## src/rtl/alu_multicycle.sv

```systemverilog
// alu_multicycle
//   Registered ALU for the multi-cycle RISC-V core. Single-cycle ops
//   (add/sub/logic/shifts/compares) complete one clock after they are
//   accepted. mul (low word) runs a shift-add loop and divu/remu run a
//   restoring divider. Both iterative ops take WIDTH+1 cycles from accept
//   to done.
//
// Ports
//   clk         rising-edge clock
//   reset       asynchronous, active-high reset
//   start       request, sampled only while busy = 0
//   a_in, b_in  operands, captured on accept
//   ALUControl  4-bit op select, captured on accept
//   ALUResult   registered result, held until the next completion
//   Z           registered (ALUResult == 0), updated together with ALUResult
//   busy        high while mul/divu/remu is iterating
//   done        one-cycle pulse when ALUResult/Z are updated
module alu_multicycle #(
    parameter  int WIDTH   = 32,
    localparam int SHAMT_W = $clog2(WIDTH)
) (
    input  logic             clk,
    input  logic             reset,
    input  logic             start,
    input  logic [WIDTH-1:0] a_in,
    input  logic [WIDTH-1:0] b_in,
    input  logic [3:0]       ALUControl,
    output logic [WIDTH-1:0] ALUResult,
    output logic             Z,
    output logic             busy,
    output logic             done
);

    localparam logic [3:0] OP_ADD  = 4'b0000;
    localparam logic [3:0] OP_SUB  = 4'b0001;
    localparam logic [3:0] OP_AND  = 4'b0010;
    localparam logic [3:0] OP_XOR  = 4'b0011;
    localparam logic [3:0] OP_SLL  = 4'b0100;
    localparam logic [3:0] OP_SLT  = 4'b0101;
    localparam logic [3:0] OP_OR   = 4'b0110;
    localparam logic [3:0] OP_SLTU = 4'b0111;
    localparam logic [3:0] OP_SRL  = 4'b1000;
    localparam logic [3:0] OP_SRA  = 4'b1001;
    localparam logic [3:0] OP_MUL  = 4'b1010;
    localparam logic [3:0] OP_DIVU = 4'b1011;
    localparam logic [3:0] OP_REMU = 4'b1100;

    localparam logic [SHAMT_W-1:0] CNT_LOAD = SHAMT_W'(WIDTH - 1);

    typedef enum logic [1:0] {IDLE, MUL, DIV} state_t;

    state_t             state_reg;
    logic [SHAMT_W-1:0] cnt_reg;
    logic [WIDTH-1:0]   mcand_reg;
    logic [WIDTH-1:0]   mplier_reg;
    logic [WIDTH-1:0]   acc_reg;
    logic [WIDTH-1:0]   dvd_reg;      // dividend bits shift out, quotient bits shift in
    logic [WIDTH-1:0]   divisor_reg;
    logic [WIDTH:0]     rem_reg;
    logic               is_rem_reg;

    // Single-cycle datapath, straight from the live inputs.
    logic [SHAMT_W-1:0] shamt;
    logic [WIDTH-1:0]   sc_result;

    assign shamt = b_in[SHAMT_W-1:0];

    always_comb begin
        sc_result = '0;
        case (ALUControl)
            OP_ADD:  sc_result = a_in + b_in;
            OP_SUB:  sc_result = a_in + ~b_in + WIDTH'(1);
            OP_AND:  sc_result = a_in & b_in;
            OP_XOR:  sc_result = a_in ^ b_in;
            OP_SLL:  sc_result = a_in << shamt;
            OP_SLT:  sc_result = {{(WIDTH-1){1'b0}}, ($signed(a_in) < $signed(b_in))};
            OP_OR:   sc_result = a_in | b_in;
            OP_SLTU: sc_result = {{(WIDTH-1){1'b0}}, (a_in < b_in)};
            OP_SRL:  sc_result = a_in >> shamt;
            OP_SRA:  sc_result = $signed(a_in) >>> shamt;
            default: sc_result = '0;   // reserved codes
        endcase
    end

    // One shift-add multiply step (LSB-first multiplier).
    logic [WIDTH-1:0] acc_next;
    assign acc_next = acc_reg + (mplier_reg[0] ? mcand_reg : '0);

    // One restoring divide step. The shifted partial remainder needs the
    // extra bit so the compare against the divisor never overflows.
    logic [WIDTH:0]   rem_shift;
    logic             rem_ge;
    logic [WIDTH:0]   rem_next;
    logic [WIDTH-1:0] quo_next;

    assign rem_shift = (rem_reg << 1) | {{WIDTH{1'b0}}, dvd_reg[WIDTH-1]};
    assign rem_ge    = rem_shift >= {1'b0, divisor_reg};
    assign rem_next  = rem_ge ? (rem_shift - {1'b0, divisor_reg}) : rem_shift;
    assign quo_next  = {dvd_reg[WIDTH-2:0], rem_ge};

    logic [WIDTH-1:0] div_result;
    assign div_result = is_rem_reg ? rem_next[WIDTH-1:0] : quo_next;

    always_ff @(posedge clk or posedge reset) begin
        if (reset) begin
            state_reg   <= IDLE;
            cnt_reg     <= '0;
            mcand_reg   <= '0;
            mplier_reg  <= '0;
            acc_reg     <= '0;
            dvd_reg     <= '0;
            divisor_reg <= '0;
            rem_reg     <= '0;
            is_rem_reg  <= 1'b0;
            ALUResult   <= '0;
            Z           <= 1'b0;
            busy        <= 1'b0;
            done        <= 1'b0;
        end else begin
            done <= 1'b0;
            case (state_reg)
                IDLE: begin
                    if (start) begin
                        if (ALUControl == OP_MUL) begin
                            mcand_reg  <= a_in;
                            mplier_reg <= b_in;
                            acc_reg    <= '0;
                            cnt_reg    <= CNT_LOAD;
                            busy       <= 1'b1;
                            state_reg  <= MUL;
                        end else if (ALUControl == OP_DIVU || ALUControl == OP_REMU) begin
                            dvd_reg     <= a_in;
                            divisor_reg <= b_in;
                            rem_reg     <= '0;
                            is_rem_reg  <= (ALUControl == OP_REMU);
                            cnt_reg     <= CNT_LOAD;
                            busy        <= 1'b1;
                            state_reg   <= DIV;
                        end else begin
                            ALUResult <= sc_result;
                            Z         <= (sc_result == '0);
                            done      <= 1'b1;
                        end
                    end
                end
                MUL: begin
                    acc_reg    <= acc_next;
                    mcand_reg  <= mcand_reg << 1;
                    mplier_reg <= mplier_reg >> 1;
                    cnt_reg    <= cnt_reg - 1'b1;
                    // Last step: the result is taken from the step's own output.
                    if (cnt_reg == '0) begin
                        ALUResult <= acc_next;
                        Z         <= (acc_next == '0);
                        done      <= 1'b1;
                        busy      <= 1'b0;
                        state_reg <= IDLE;
                    end
                end
                DIV: begin
                    rem_reg <= rem_next;
                    dvd_reg <= quo_next;
                    cnt_reg <= cnt_reg - 1'b1;
                    if (cnt_reg == '0) begin
                        ALUResult <= div_result;
                        Z         <= (div_result == '0);
                        done      <= 1'b1;
                        busy      <= 1'b0;
                        state_reg <= IDLE;
                    end
                end
                default: begin
                    busy      <= 1'b0;
                    state_reg <= IDLE;
                end
            endcase
        end
    end

endmodule

```

## config.mk

```make
export PLATFORM = ihp-sg13g2
export DESIGN_NAME = alu_multicycle
export DESIGN_NICKNAME = d
export VERILOG_FILES = /design/src/rtl/alu_multicycle.sv
export SDC_FILE = /design/constraint.sdc
export NUM_CORES = 1
export LEC_CHECK = 0
export BUFFER_PORTS_ARGS = -buffer_cell sg13g2_buf_2
export CAP_MARGIN = 40
export CORE_AREA = 30 30 251 364
export CTS_CLUSTER_SIZE = 8
export DETAILED_ROUTE_END_ITERATION = 6
export DIE_AREA = 0 0 281 394
export PLACE_DENSITY_LB_ADDON = 0.15
export REMOVE_ABC_BUFFERS = 1
export SLEW_MARGIN = 10
export SYNTH_ARGS = -nofsm -noshare
export SYNTH_HDL_FRONTEND = slang
export SYNTH_SLANG_ARGS = --single-unit
```

## constraint.sdc

```tcl
create_clock -name clk -period 13 [get_ports clk]
set_input_delay 1.3 -clock clk [delete_from_list [all_inputs] [get_ports clk]]
set_output_delay 1.3 -clock clk [all_outputs]
set_load 0.005 [all_outputs]
```

; Word-level counts from Yosys, hierarchy flattened
; Index checks and enable logic that the tools add are counted.
[classes]
n_addsub = 6
n_mul = 0
n_div = 0
order_cmp = 3
eq_ne = 23
n_shift = 3
mux = 52
bitwise_logic = 6
reduce_logical = 18
[op_table]
columns = op, count
row1 = 2-to-1 mux 32 bit, 20
row2 = one-hot mux 32 bit (10 select lines), 1
row3 = one-hot mux 32 bit (2 select lines), 5
row4 = adder 32 bit, 3
row5 = zero test 32 bit, 3
row6 = one-hot mux 32 bit (3 select lines), 1
row7 = < comparator 32 bit, 2
row8 = greater-or-equal comparator 33 x 32 -> 1 bit, 1
row9 = bitwise OR 33 x 1 -> 33 bit, 1
row10 = adder 32 x 1 -> 32 bit (second input constant), 1
row11 = AND 32 bit, 1
row12 = inverter 32 bit, 1
row13 = bitwise OR 32 bit, 1
row14 = << shifter 32 x 5 -> 32 bit, 1
row15 = right shift 32 x 5 -> 32 bit, 1
row16 = >>> shifter 32 x 5 -> 32 bit, 1
row17 = subtractor 32 bit, 1
row18 = XOR 32 bit, 1
row19 = == test 4 bit (second input constant), 5
row20 = == test 4 x 3 -> 1 bit (second input constant), 4
row21 = 2-to-1 mux 5 bit, 3
row22 = != test 2 bit (second input constant), 7
row23 = 2-to-1 mux 1 bit, 13
row24 = one-hot mux 5 bit (2 select lines), 1
row25 = other kinds (22), 32
[word_totals]
ff_bits = 235
latch_bits = 0
ramBits = 0
romBits = 0
in_bits = 71
out_inout_bits = 35
word_cells = 124
memories = 0

; Depth between registers and ports, before layout
; Gate-level depths: netlist (run 1).
[logic_depth]
ltp_word = 9
depth_mapped = 22
depth_no_buf = 18

; Worst setup path after synthesis (run 1)
; Ideal clock, no wire load.
[synth_timing]
path_kind = in2reg
start = input b_in[0]
end = register Z
setup_ns = 0.122
arrival_ns = 3.714
required_ns = 12.878
path_slack_ns = 9.165
cell_stages = 17
n_path_buf = 4
cell_sequence = buf_8 buf_4 buf_2 buf_1 mux4_1 mux4_1 a22oi_1 nand4_1 nor4_1 nand4_1 nor4_1 nand4_1 nor4_1 nand4_1 nor4_1 nand4_1 nand3_1
[synth_via]
elab_chain_cells = 9
word_cells_on_any_way = 18
cone_classes = add/sub (3) / order compare (2) / shift (3) / mux (5) / bitwise (4) / reduce/logical (1)
[synth_rtl]
columns = element, line_no
row1 = from (decl), 26  ; input logic [WIDTH-1:0] b_in,
row2 = inverter 32 bit, 72  ; OP_SUB: sc_result = a_in + ~b_in + WIDTH'(1);
row3 = adder 32 bit, 72
row4 = adder 32 x 1 -> 32 bit, 72
row5 = one-hot mux 32 bit (10 select lines) *, 70  ; case (ALUControl)
row6 = zero test 32 bit *, 141  ; Z <= (sc_result == '0);
row7 = 2-to-1 mux 1 bit *, 131  ; end else if (ALUControl == OP_DIVU || ALUControl == OP_REMU) begin
row8 = 2-to-1 mux 1 bit *, 124  ; if (ALUControl == OP_MUL) begin
row9 = 2-to-1 mux 1 bit *, 123  ; if (start) begin
row10 = one-hot mux 1 bit (3 select lines) *, 121  ; case (state_reg)
row11 = to (signal assigned), 141
row12 = to (signal assigned), 154  ; Z <= (acc_next == '0);
row13 = to (signal assigned), 166  ; Z <= (div_result == '0);
row14 = to (decl), 29  ; output logic Z,
; Every way passes the cells marked *; elsewhere a longest branch is shown, timed or not. The select of a mux whose other input is x is not followed.
; A chain may end at the register's enable or synchronous reset.

; Worst setup path in the final report (run 1)
; Same ends and word-level chain as after synthesis.

==> results of run 1 <==
## final cells by class
cell class | count | area (um^2) | area share [%]
Multi-Input combinational cell | 2876 | 30400 | 62.6
Sequential cell | 235 | 11500 | 23.7
Timing Repair Buffer | 511 | 3900 | 8.03
Clock buffer | 42 | 1910 | 3.92
Inverter | 154 | 838 | 1.73
## per-layer routing
metal / part of all wire (%) / track usage (%) / vias to the layer above
Metal5: 0.50 / 0.0399 / -
Metal4: 16 / 4.00 / 97
Metal3: 38 / 20.2 / 2319
Metal2: 45 / 38.9 / 13600
Metal1: - / - / 13300
## path summary, 6_finish.rpt
check / slack, ns / cells after the start / start / end
max in group asynchronous: 10.27 / 7 / reset / divisor_reg[9]$_DFFE_PP0P_
min in group asynchronous: 1.31 / 2 / reset / acc_reg[30]$_DFFE_PP0P_
worst min register to register: 0.28 / 2 / ALUResult[7]$_DFFE_PP0P_ / ALUResult[7]$_DFFE_PP0P_
worst max register to register: 8.67 / 19 / divisor_reg[0]$_DFFE_PP0P_ / Z$_DFFE_PP0P_
worst min-delay path: 0.28 / 2 / ALUResult[7]$_DFFE_PP0P_ / ALUResult[7]$_DFFE_PP0P_
worst max-delay path: 7.87 / 20 / b_in[0] / Z$_DFFE_PP0P_
## power groups by stage
stage | Combinational [mW] | Clock (mW) | Sequential (mW)
floorplan | 1.20 | 0 | 1.65
global placement | 1.77 | 0 | 1.64
detailed placement | 1.82 | 0 | 1.66
CTS | 1.84 | 0.706 | 1.65
global route | 2.05 | 0.733 | 1.69
finish | 1.88 | 0.710 | 1.65
## worst reg2reg max path, delay by kind of cell, from the launching register on
| family | cells | stage delay (ns) |
|---|---|---|
| flip-flops | 1 | 0.20 |
| AO/OA/AOI/OAI | 5 | 1.23 |
| AND/OR/NAND/NOR | 11 | 2.08 |
| buffers and inverters | 3 | 0.68 |
## placed cells by master (no fill, tap or decap)
cell	n
nor4_1	46
nand4_1	47
mux4_1	72
or2_1	59
mux2_1	103
nand2_2	3
nand3_1	100
nand2_1	445
nor4_2	10
nor2_1	289
or4_1	20
nor2_2	1
nor2b_1	88
a21o_1	67
xnor2_1	109
nor3_1	92
a22oi_1	88
and4_1	20
o21ai_1	446
inv_1	154
nor3_2	3
a221oi_1	82
buf_16	42
a21oi_2	5
nand3b_1	22
nand2b_1	94
and2_1	103
a21oi_1	346
buf_2	105
or3_1	20
a21o_2	2
dfrbpq_1	235
buf_1	406
and3_1	34
xor2_1	56
nor2b_2	4
## per-stage QoR
step / cell area, um^2 / total power [mW]
6_report: 48600 / 4.24
5_1_grt: 48600 / 4.46
2_1_floorplan: 42800 / 2.85
3_3_place_gp: 46700 / 3.41
3_5_place_dp: 46700 / 3.48
4_1_cts: 48600 / 4.19
## cells by family after synthesis
family                    count (synthesis)  synth area share, %
AOI/OAI and AO/OA                      1036                 21.8
muxes                                   175                 9.79
DFF                                     235                 24.4
and+or+nand+nor                        1500                 27.8
buffers and inverters                   654                 11.1
xor gates and xnor gates                165                 5.08
==> impl_metrics.yaml, run 1 <==
clock_network:
  cts_setup_buffers: 0
  clock_sinks: 235
  clockRootBuffer: "buf_16"
  clock_path_buffers: 3
  path_clk_slew_ns: 0.03
  cts_tree: "built"
  clk_latency_ns: 0.27
  hold_buffers: 0
  htree_num_levels: 3
  numCtsBuffers: 39
  post_cts_resized: 0
logic_synthesis:
  synth_top_area_share_pct: 24.4
  synth_area_um2: 47100
  synth_top_cells_by_count: "o21ai_1, nand2_1, buf_1, a21oi_1, nor2_1"
  yosys_warnings: 1
  synth_flop_cell: "dfrbpq_1"
  synth_area_leaders: "dfrbpq_1, o21ai_1, nand2_1, a21oi_1, mux4_1"
  synth_most_common_cell: "o21ai_1"
  synth-seq-cells: 235
  synth_top_area_cell: "dfrbpq_1"
  ys_seq_area_share_pct: 24.4
  synth_cell_types: 38
  avgSynthCellArea_um2: 12.5
  syn_inst: 3765
critical_path:
  path_cells: "buf_2 -> buf_1 -> buf_1 -> buf_1 -> buf_1 -> mux4_1 -> mux4_1 -> a21o_1 -> a221oi_1 -> o21ai_1 -> or4_1 -> nor4_1 -> nand4_1 -> nor4_1 -> nand4_1 -> nor4_1 -> nand4_1 -> nor4_1 -> nand4_1 -> nand3_1"
  critPathLaunchType: "primary input"
  crit_type: "in2reg"
  crit_required_ns: 13.14
  slowest_stage: "nor4_1"
  arrival_ns: 5.27
  cp_top_family: "simple AND/OR/NAND/NOR gates"
  critPathMaxStageDelay_ns: 0.36
  cp-end-kind: "flip-flop"
  crit_buf_inv: 5
  crit_path_max_fanout: 8
route:
  metal2_length_um: 59900
  wl_metal4_um: 21200
  dr.pass1.iters: 6
  postRouteAntennaNets: 0
  wire_per_inst_um: 34.8
  dr.first_iter.drc_count: 3318
  routed_wl_um: 133000
  vias_per_cell: 7.70
  metal3_length_um: 51000
  vias: 29400
  route.detailed.drc: 0
sta:
  hold_slack_ns: 0.278
  tightest_slew_ns: 0.770
  max_slew_margin_pct: 69.3
  worst_slack_ns: 7.87
  period_share_pct: 39.5
  finalHoldViolCount: 0
  slew_viol_final: 0
  setup_violations: 0
  max_freq_ghz: 0.195
  finalCriticalPeriod_ns: 5.13
  drv_fanout: 0
  setup_tns_ns: 0
  fin_skew_ns: 0.00919
  rsz0062_at_grt: "no"
global_routing:
  grt_max_degree: 9
  gr-total-overflow: 0
  grt_pass1_vias: 26200
  antenna_found_initial: 0
  grt_usage_pct: 15.2
  grt_first_pass_wirelength_um: 195000
placed_design:
  port_buffers: 105
  placedCellCount: 3776
  place_ws_ns: 7.74
  finalWeightedCongestion: 0.660
  dp_hpwl_um: 110000
final_layout:
  drive_gt1_share_pct: 4.58
  area.growth.synth_to_final_pct: 3.01
  postLayoutCoreUtil_pct: 66.3
  antenna_cells: 0
  final_cells: 3818
  fin_nets: 3888
  final.fill_count: 3873
run:
  cap_viol_max_count: 0
floorplanning:
  design.die.area_um2: 111000
  die_w_um: 281
  num_rows: 88
  start_util_pct: 64.3
  die_y_um: 394
  core_um2: 73300
  io_pins: 106
  n_tap_cell: 0
run_status:
  status: "finished clean"
power_and_ir_drop:
  leakage_nw: 1790
  ir_drop_mv: 1.87
  p_sw_mw: 1.63
  swShare_pct: 38.5
  internal_power_mw: 2.61
  clock_power_share_pct: 16.7
  p_comb_share_pct: 44.3
  p_seq_share_pct: 39.0
  powerDensity_nw_per_um2: 87.4
min_path:
  hold_path_class: "reg2reg"
No activity file was read; power rests on OpenSTA's default activity.
==> inputs of run 2 (changes only) <==
==> constraint.sdc (replaced) <==
create_clock -name clk -period 5.2 [get_ports clk]
set_input_delay 0.52 -clock clk [delete_from_list [all_inputs] [get_ports clk]]
set_output_delay 0.52 -clock clk [all_outputs]
set_load 0.005 [all_outputs]
==> run 2 against run 1 <==
  * Cell count rose by 0.13%
  * Cell area barely moved
  * Critical path type is now reg2reg
  * First-iteration DRC count fell by 2.4%
==> impl_metrics.yaml, run 2 (synthesis gave the netlist of run 1 again) <==
clock_network:
  clock_sinks: 235
  clk_latency_ns: 0.27
  cts_setup_buffers: 0
  htree_num_levels: 3
  post_cts_resized: 0
  numCtsBuffers: 39
  hold_buffers: 0
  clockRootBuffer: "buf_16"
  clock_path_buffers: 3
  cts_tree: "built"
  path_clk_slew_ns: 0.03
global_routing:
  grt_pass1_vias: 26100
  busiest_layer: "Metal2"
  antenna_found_initial: 0
  gr-total-overflow: 0
  grtUsagemetal4_pct: 4.33
  grt_first_pass_wirelength_um: 195000
  grt_max_degree: 9
  use_metal2_pct: 38.8
  grt_use_metal3_pct: 20.0
  grt_usage_pct: 15.1
critical_path:
  startpoint: "divisor_reg[0]$_DFFE_PP0P_"
  crit_type: "reg2reg"
  crit_required_ns: 5.33
  r2r-start: "divisor_reg[0]$_DFFE_PP0P_"
  critPathLaunchType: "flip-flop"
  crit_path_max_fanout: 8
  arrival_ns: 4.28
  cp-end-kind: "flip-flop"
sta:
  period_share_pct: 79.8
  fin_skew_ns: 0.00920
  max_slew_margin_pct: 73.6
  finalCriticalPeriod_ns: 4.15
  tightest_slew_ns: 0.662
  setup_tns_ns: 0
  worst_slack_ns: 1.05
  setup_violations: 0
  drv_fanout: 0
  finalHoldViolCount: 0
  slew_viol_final: 0
  max_freq_ghz: 0.241
  rsz0062_at_grt: "no"
  hold_slack_ns: 0.283
final_layout:
  layout_common_cells: "o21ai_1, nand2_1, buf_1"
  drive_gt1_share_pct: 4.63
  postLayoutCoreUtil_pct: 66.3
  multi_input_area_um2: 30400
  stdcell_area_um2: 48600
  final.fill_count: 3914
  area.growth.synth_to_final_pct: 3.09
  antenna_cells: 0
  final_common_cell: "o21ai_1"
  fin_nets: 3893
  final_cells: 3823
  regArea_um2: 11500
route:
  vias_per_cell: 7.77
  wl_metal4_um: 22300
  metal2_length_um: 59300
  dr.pass1.iters: 5
  routed_wl_um: 133000
  vias: 29700
  route.detailed.drc: 0
  postRouteAntennaNets: 0
  metal3_length_um: 50900
  wire_per_inst_um: 34.8
  dr.first_iter.drc_count: 3237
run:
  cap_viol_max_count: 0
floorplanning:
  num_rows: 88
  start_util_pct: 64.3
  die_w_um: 281
  io_pins: 106
  die_y_um: 394
  design.die.area_um2: 111000
  core_um2: 73300
  n_tap_cell: 0
power_and_ir_drop:
  leakage_nw: 1780
  ir_drop_mv: 5.73
  powerDensity_nw_per_um2: 218
  p_total_mw: 10.6
placed_design:
  finalWeightedCongestion: 0.682
  postPlaceCellArea_um2: 46700
  port_buffers: 105
  dp_hpwl_um: 111000
  place_ws_ns: 0.891
  placedCellCount: 3781
min_path:
  hold_path_class: "reg2reg"
  worstHoldStart: "ALUResult[26]$_DFFE_PP0P_"
run_status:
  status: "finished clean"
-- run 2: cell types whose count changed in the layout (fill, tap and decap cells not counted), sizes merged --
cell and change:
buf +5
-- run 2: area by class of cell --
cell class	count	area share, %
Clock buffer	42	3.92
Sequential cell	235	23.7
Multi-Input combinational cell	2876	62.6
Timing Repair Buffer	516	8.11
Inverter	154	1.72
-- run 2: power by group --
group	internal (mW)	switching, mW
clock network	1.18	0.590
registers	3.57	0.575
logic	1.79	2.92
total	6.53	4.08
-- run 2: critical path: stages (launching register included) --
cell and delay (ns):
dfrbpq_1 0.22, nor2b_2 0.13, o21ai_1 0.27, a22oi_1 0.15, o21ai_1 0.28, a221oi_1 0.28
o21ai_1 0.40, nor3_1 0.17, nor4_2 0.48, nand3_1 0.27, mux2_1 0.20, nor4_1 0.29
nand4_1 0.29, or4_1 0.28, nor4_1 0.16, a22oi_1 0.10, nand3_1 0.06
-- run 2: path summary, 6_finish.rpt --
path / endpoint / slack (ns) / cells past startpoint
max in group asynchronous: mplier_reg[15]$_DFFE_PP0P_ / 3.32 / 7
min in group asynchronous: mcand_reg[30]$_DFFE_PP0P_ / 0.60 / 2
worst min-delay path: ALUResult[26]$_DFFE_PP0P_ / 0.28 / 2
worst max-delay path: Z$_DFFE_PP0P_ / 1.05 / 16
worst min register to register: ALUResult[26]$_DFFE_PP0P_ / 0.28 / 2
worst max register to register: Z$_DFFE_PP0P_ / 1.05 / 16
-- run 2: layer usage --
metal	vias up	part of all wire [%]
Metal1	13300	-
Metal2	13700	45
Metal3	2513	38
Metal4	93	17
Metal5	-	0.50
==> inputs of run 3 (changes only) <==
--- a/config.mk
+++ b/config.mk
@@ -7,10 +7,10 @@
 export LEC_CHECK = 0
 export BUFFER_PORTS_ARGS = -buffer_cell sg13g2_buf_2
 export CAP_MARGIN = 40
-export CORE_AREA = 30 30 251 364
+export CORE_AREA = 30 30 262 381
 export CTS_CLUSTER_SIZE = 8
 export DETAILED_ROUTE_END_ITERATION = 6
-export DIE_AREA = 0 0 281 394
+export DIE_AREA = 0 0 292 411
 export PLACE_DENSITY_LB_ADDON = 0.15
 export REMOVE_ABC_BUFFERS = 1
 export SLEW_MARGIN = 10
==> constraint.sdc (replaced) <==
create_clock -name clk -period 3.6 [get_ports clk]
set_input_delay 0.36 -clock clk [delete_from_list [all_inputs] [get_ports clk]]
set_output_delay 0.36 -clock clk [all_outputs]
set_load 0.005 [all_outputs]
==> run 3 against run 2 <==
  * Flip-flop and latch count unchanged
  * Worst hold slack got worse by 0.0076 ns
  * Clock skew rose by 0.052 ns
  * The flow now finishes with violations (design-rule violations)
  * Worst setup slack lost 0.88 ns
  * Sequential share of layout area is 0.76 points lower
  * Cell count rose by 4.8%
  * Critical endpoint unchanged
  * Count of clock-buffer cells in the layout is the same
==> impl_metrics.yaml, run 3 (synthesis gave the netlist of run 1 again) <==
run_status:
  status: "finished, violations left"
  violations: "design-rule violations"
global_routing:
  grt_max_degree: 9
  gr-total-overflow: 0
  grt_usage_pct: 15.0
  antenna_found_initial: 1
  grt_pass1_vias: 27200
  grt_first_pass_wirelength_um: 207000
final_layout:
  multi_input_area_um2: 30400
  stdcell_area_um2: 50200
  antenna_cells: 0
  fin_nets: 4076
  final.fill_count: 4406
  layout_common_cells: "buf_1, o21ai_1, nand2_1"
  regArea_um2: 11500
  final_common_cell: "buf_1"
  final_cells: 4006
  area.growth.synth_to_final_pct: 6.51
  drive_gt1_share_pct: 6.07
route:
  vias_per_cell: 7.58
  postRouteAntennaNets: 0
  dr.first_iter.drc_count: 3064
  routed_wl_um: 142000
  dr.pass1.iters: 7
  vias: 30400
  route.detailed.drc: 4
  wire_per_inst_um: 35.4
floorplanning:
  die_y_um: 411
  n_tap_cell: 0
  io_pins: 106
  core_um2: 80500
  die_w_um: 292
  num_rows: 92
  start_util_pct: 58.6
  design.die.area_um2: 120000
sta:
  max_slew_margin_pct: 74.2
  tightest_slew_ns: 0.648
  period_share_pct: 95.2
  fin_skew_ns: 0.0609
  max_freq_ghz: 0.292
  finalHoldViolCount: 0
  hold_slack_ns: 0.275
  setup_violations: 0
  drv_fanout: 0
  finalCriticalPeriod_ns: 3.43
  worst_slack_ns: 0.173
  slew_viol_final: 0
critical_path:
  cp-end-kind: "flip-flop"
  crit_required_ns: 3.80
  crit_path_max_fanout: 8
  crit_type: "in2reg"
  critPathLaunchType: "primary input"
  arrival_ns: 3.63
clock_network:
  path_clk_slew_ns: 0.03
  numCtsBuffers: 39
  clock_sinks: 235
  clk_latency_ns: 0.34
  clockRootBuffer: "buf_16"
  cts_tree: "built"
  htree_num_levels: 3
  clock_path_buffers: 3
placed_design:
  place_ws_ns: -0.0119
  finalWeightedCongestion: 0.659
  port_buffers: 105
  dp_hpwl_um: 119000
  placedCellCount: 3959
  postPlaceCellArea_um2: 48200
power_and_ir_drop:
  leakage_nw: 2140
  powerDensity_nw_per_um2: 311
  ir_drop_mv: 12.3
run:
  cap_viol_max_count: 0
min_path:
  hold_path_class: "in2reg"
run 3: cell count changes in the layout (fill, tap and decap cells not counted), moves of 2 or more:
cell,before,now
buf_2,107,154
nor4_1,46,44
nor4_2,10,12
buf_8,0,7
buf_4,0,7
buf_1,409,531
run 3: power by group:
group	switching (mW)	internal (mW)
clock network	0.850	1.69
registers	0.835	5.16
logic	4.28	2.79
total	5.97	9.65
run 3: layout make-up:
type	count	area share [%]
Sequential cell	235	22.9
Clock buffer	42	3.79
Multi-Input combinational cell	2876	60.6
Inverter	154	1.67
Timing Repair Buffer	699	11.0
run 3: worst paths after layout:
path / start / slack [ns] / cells after the start / end
worst min-delay path: b_in[27] / 0.28 / 3 / mplier_reg[27]$_DFFE_PP0P_
worst max register to register: rem_reg[9]$_DFFE_PP0P_ / 0.24 / 21 / Z$_DFFE_PP0P_
min in group asynchronous: reset / 0.52 / 2 / acc_reg[25]$_DFFE_PP0P_
worst max-delay path: b_in[1] / 0.17 / 21 / Z$_DFFE_PP0P_
max in group asynchronous: reset / 2.08 / 6 / divisor_reg[4]$_DFFE_PP0P_
worst min register to register: ALUResult[17]$_DFFE_PP0P_ / 0.28 / 2 / ALUResult[17]$_DFFE_PP0P_
run 3: metal layers:
| layer | GRT usage [%] | wire length (um) | up-vias |
|---|---|---|---|
| Metal5 | 0 | 686 | - |
| Metal4 | 4.05 | 21900 | 96 |
| Metal3 | 20.2 | 54500 | 2339 |
| Metal1 | - | - | 13700 |
| Metal2 | 37.5 | 64800 | 14200 |
run 3: what timing repair did:
item,CTS,global route
gates resized for setup,0,5
hold buffers,0,0
setup endpoints to repair,0,2
setup buffers,0,5
run 3: stage by stage:
step	TNS, ns	util (%)	power [mW]
after floorplan	-232.83	-	10.3
after global placement	0	59.9	12.7
after detailed placement	-0.0119	59.9	12.9
after CTS	0	62.3	15.5
after global routing	-0.00137	62.4	16.5
final	0	62.4	15.6
run 3: worst max-delay path: stages:
cell and delay, ns:
buf_2 0.14, buf_2 0.20, buf_1 0.19, mux2_1 0.21, mux2_1 0.13, mux2_1 0.19, nand2_1 0.08, a21oi_1 0.17
nor2b_1 0.25, o21ai_1 0.14, a221oi_1 0.13, nand4_1 0.18, nor4_1 0.15, nand4_1 0.19, buf_2 0.12, nor4_1 0.13
buf_2 0.14, nand4_1 0.13, nor4_1 0.14, nand4_1 0.15, nand3_1 0.08
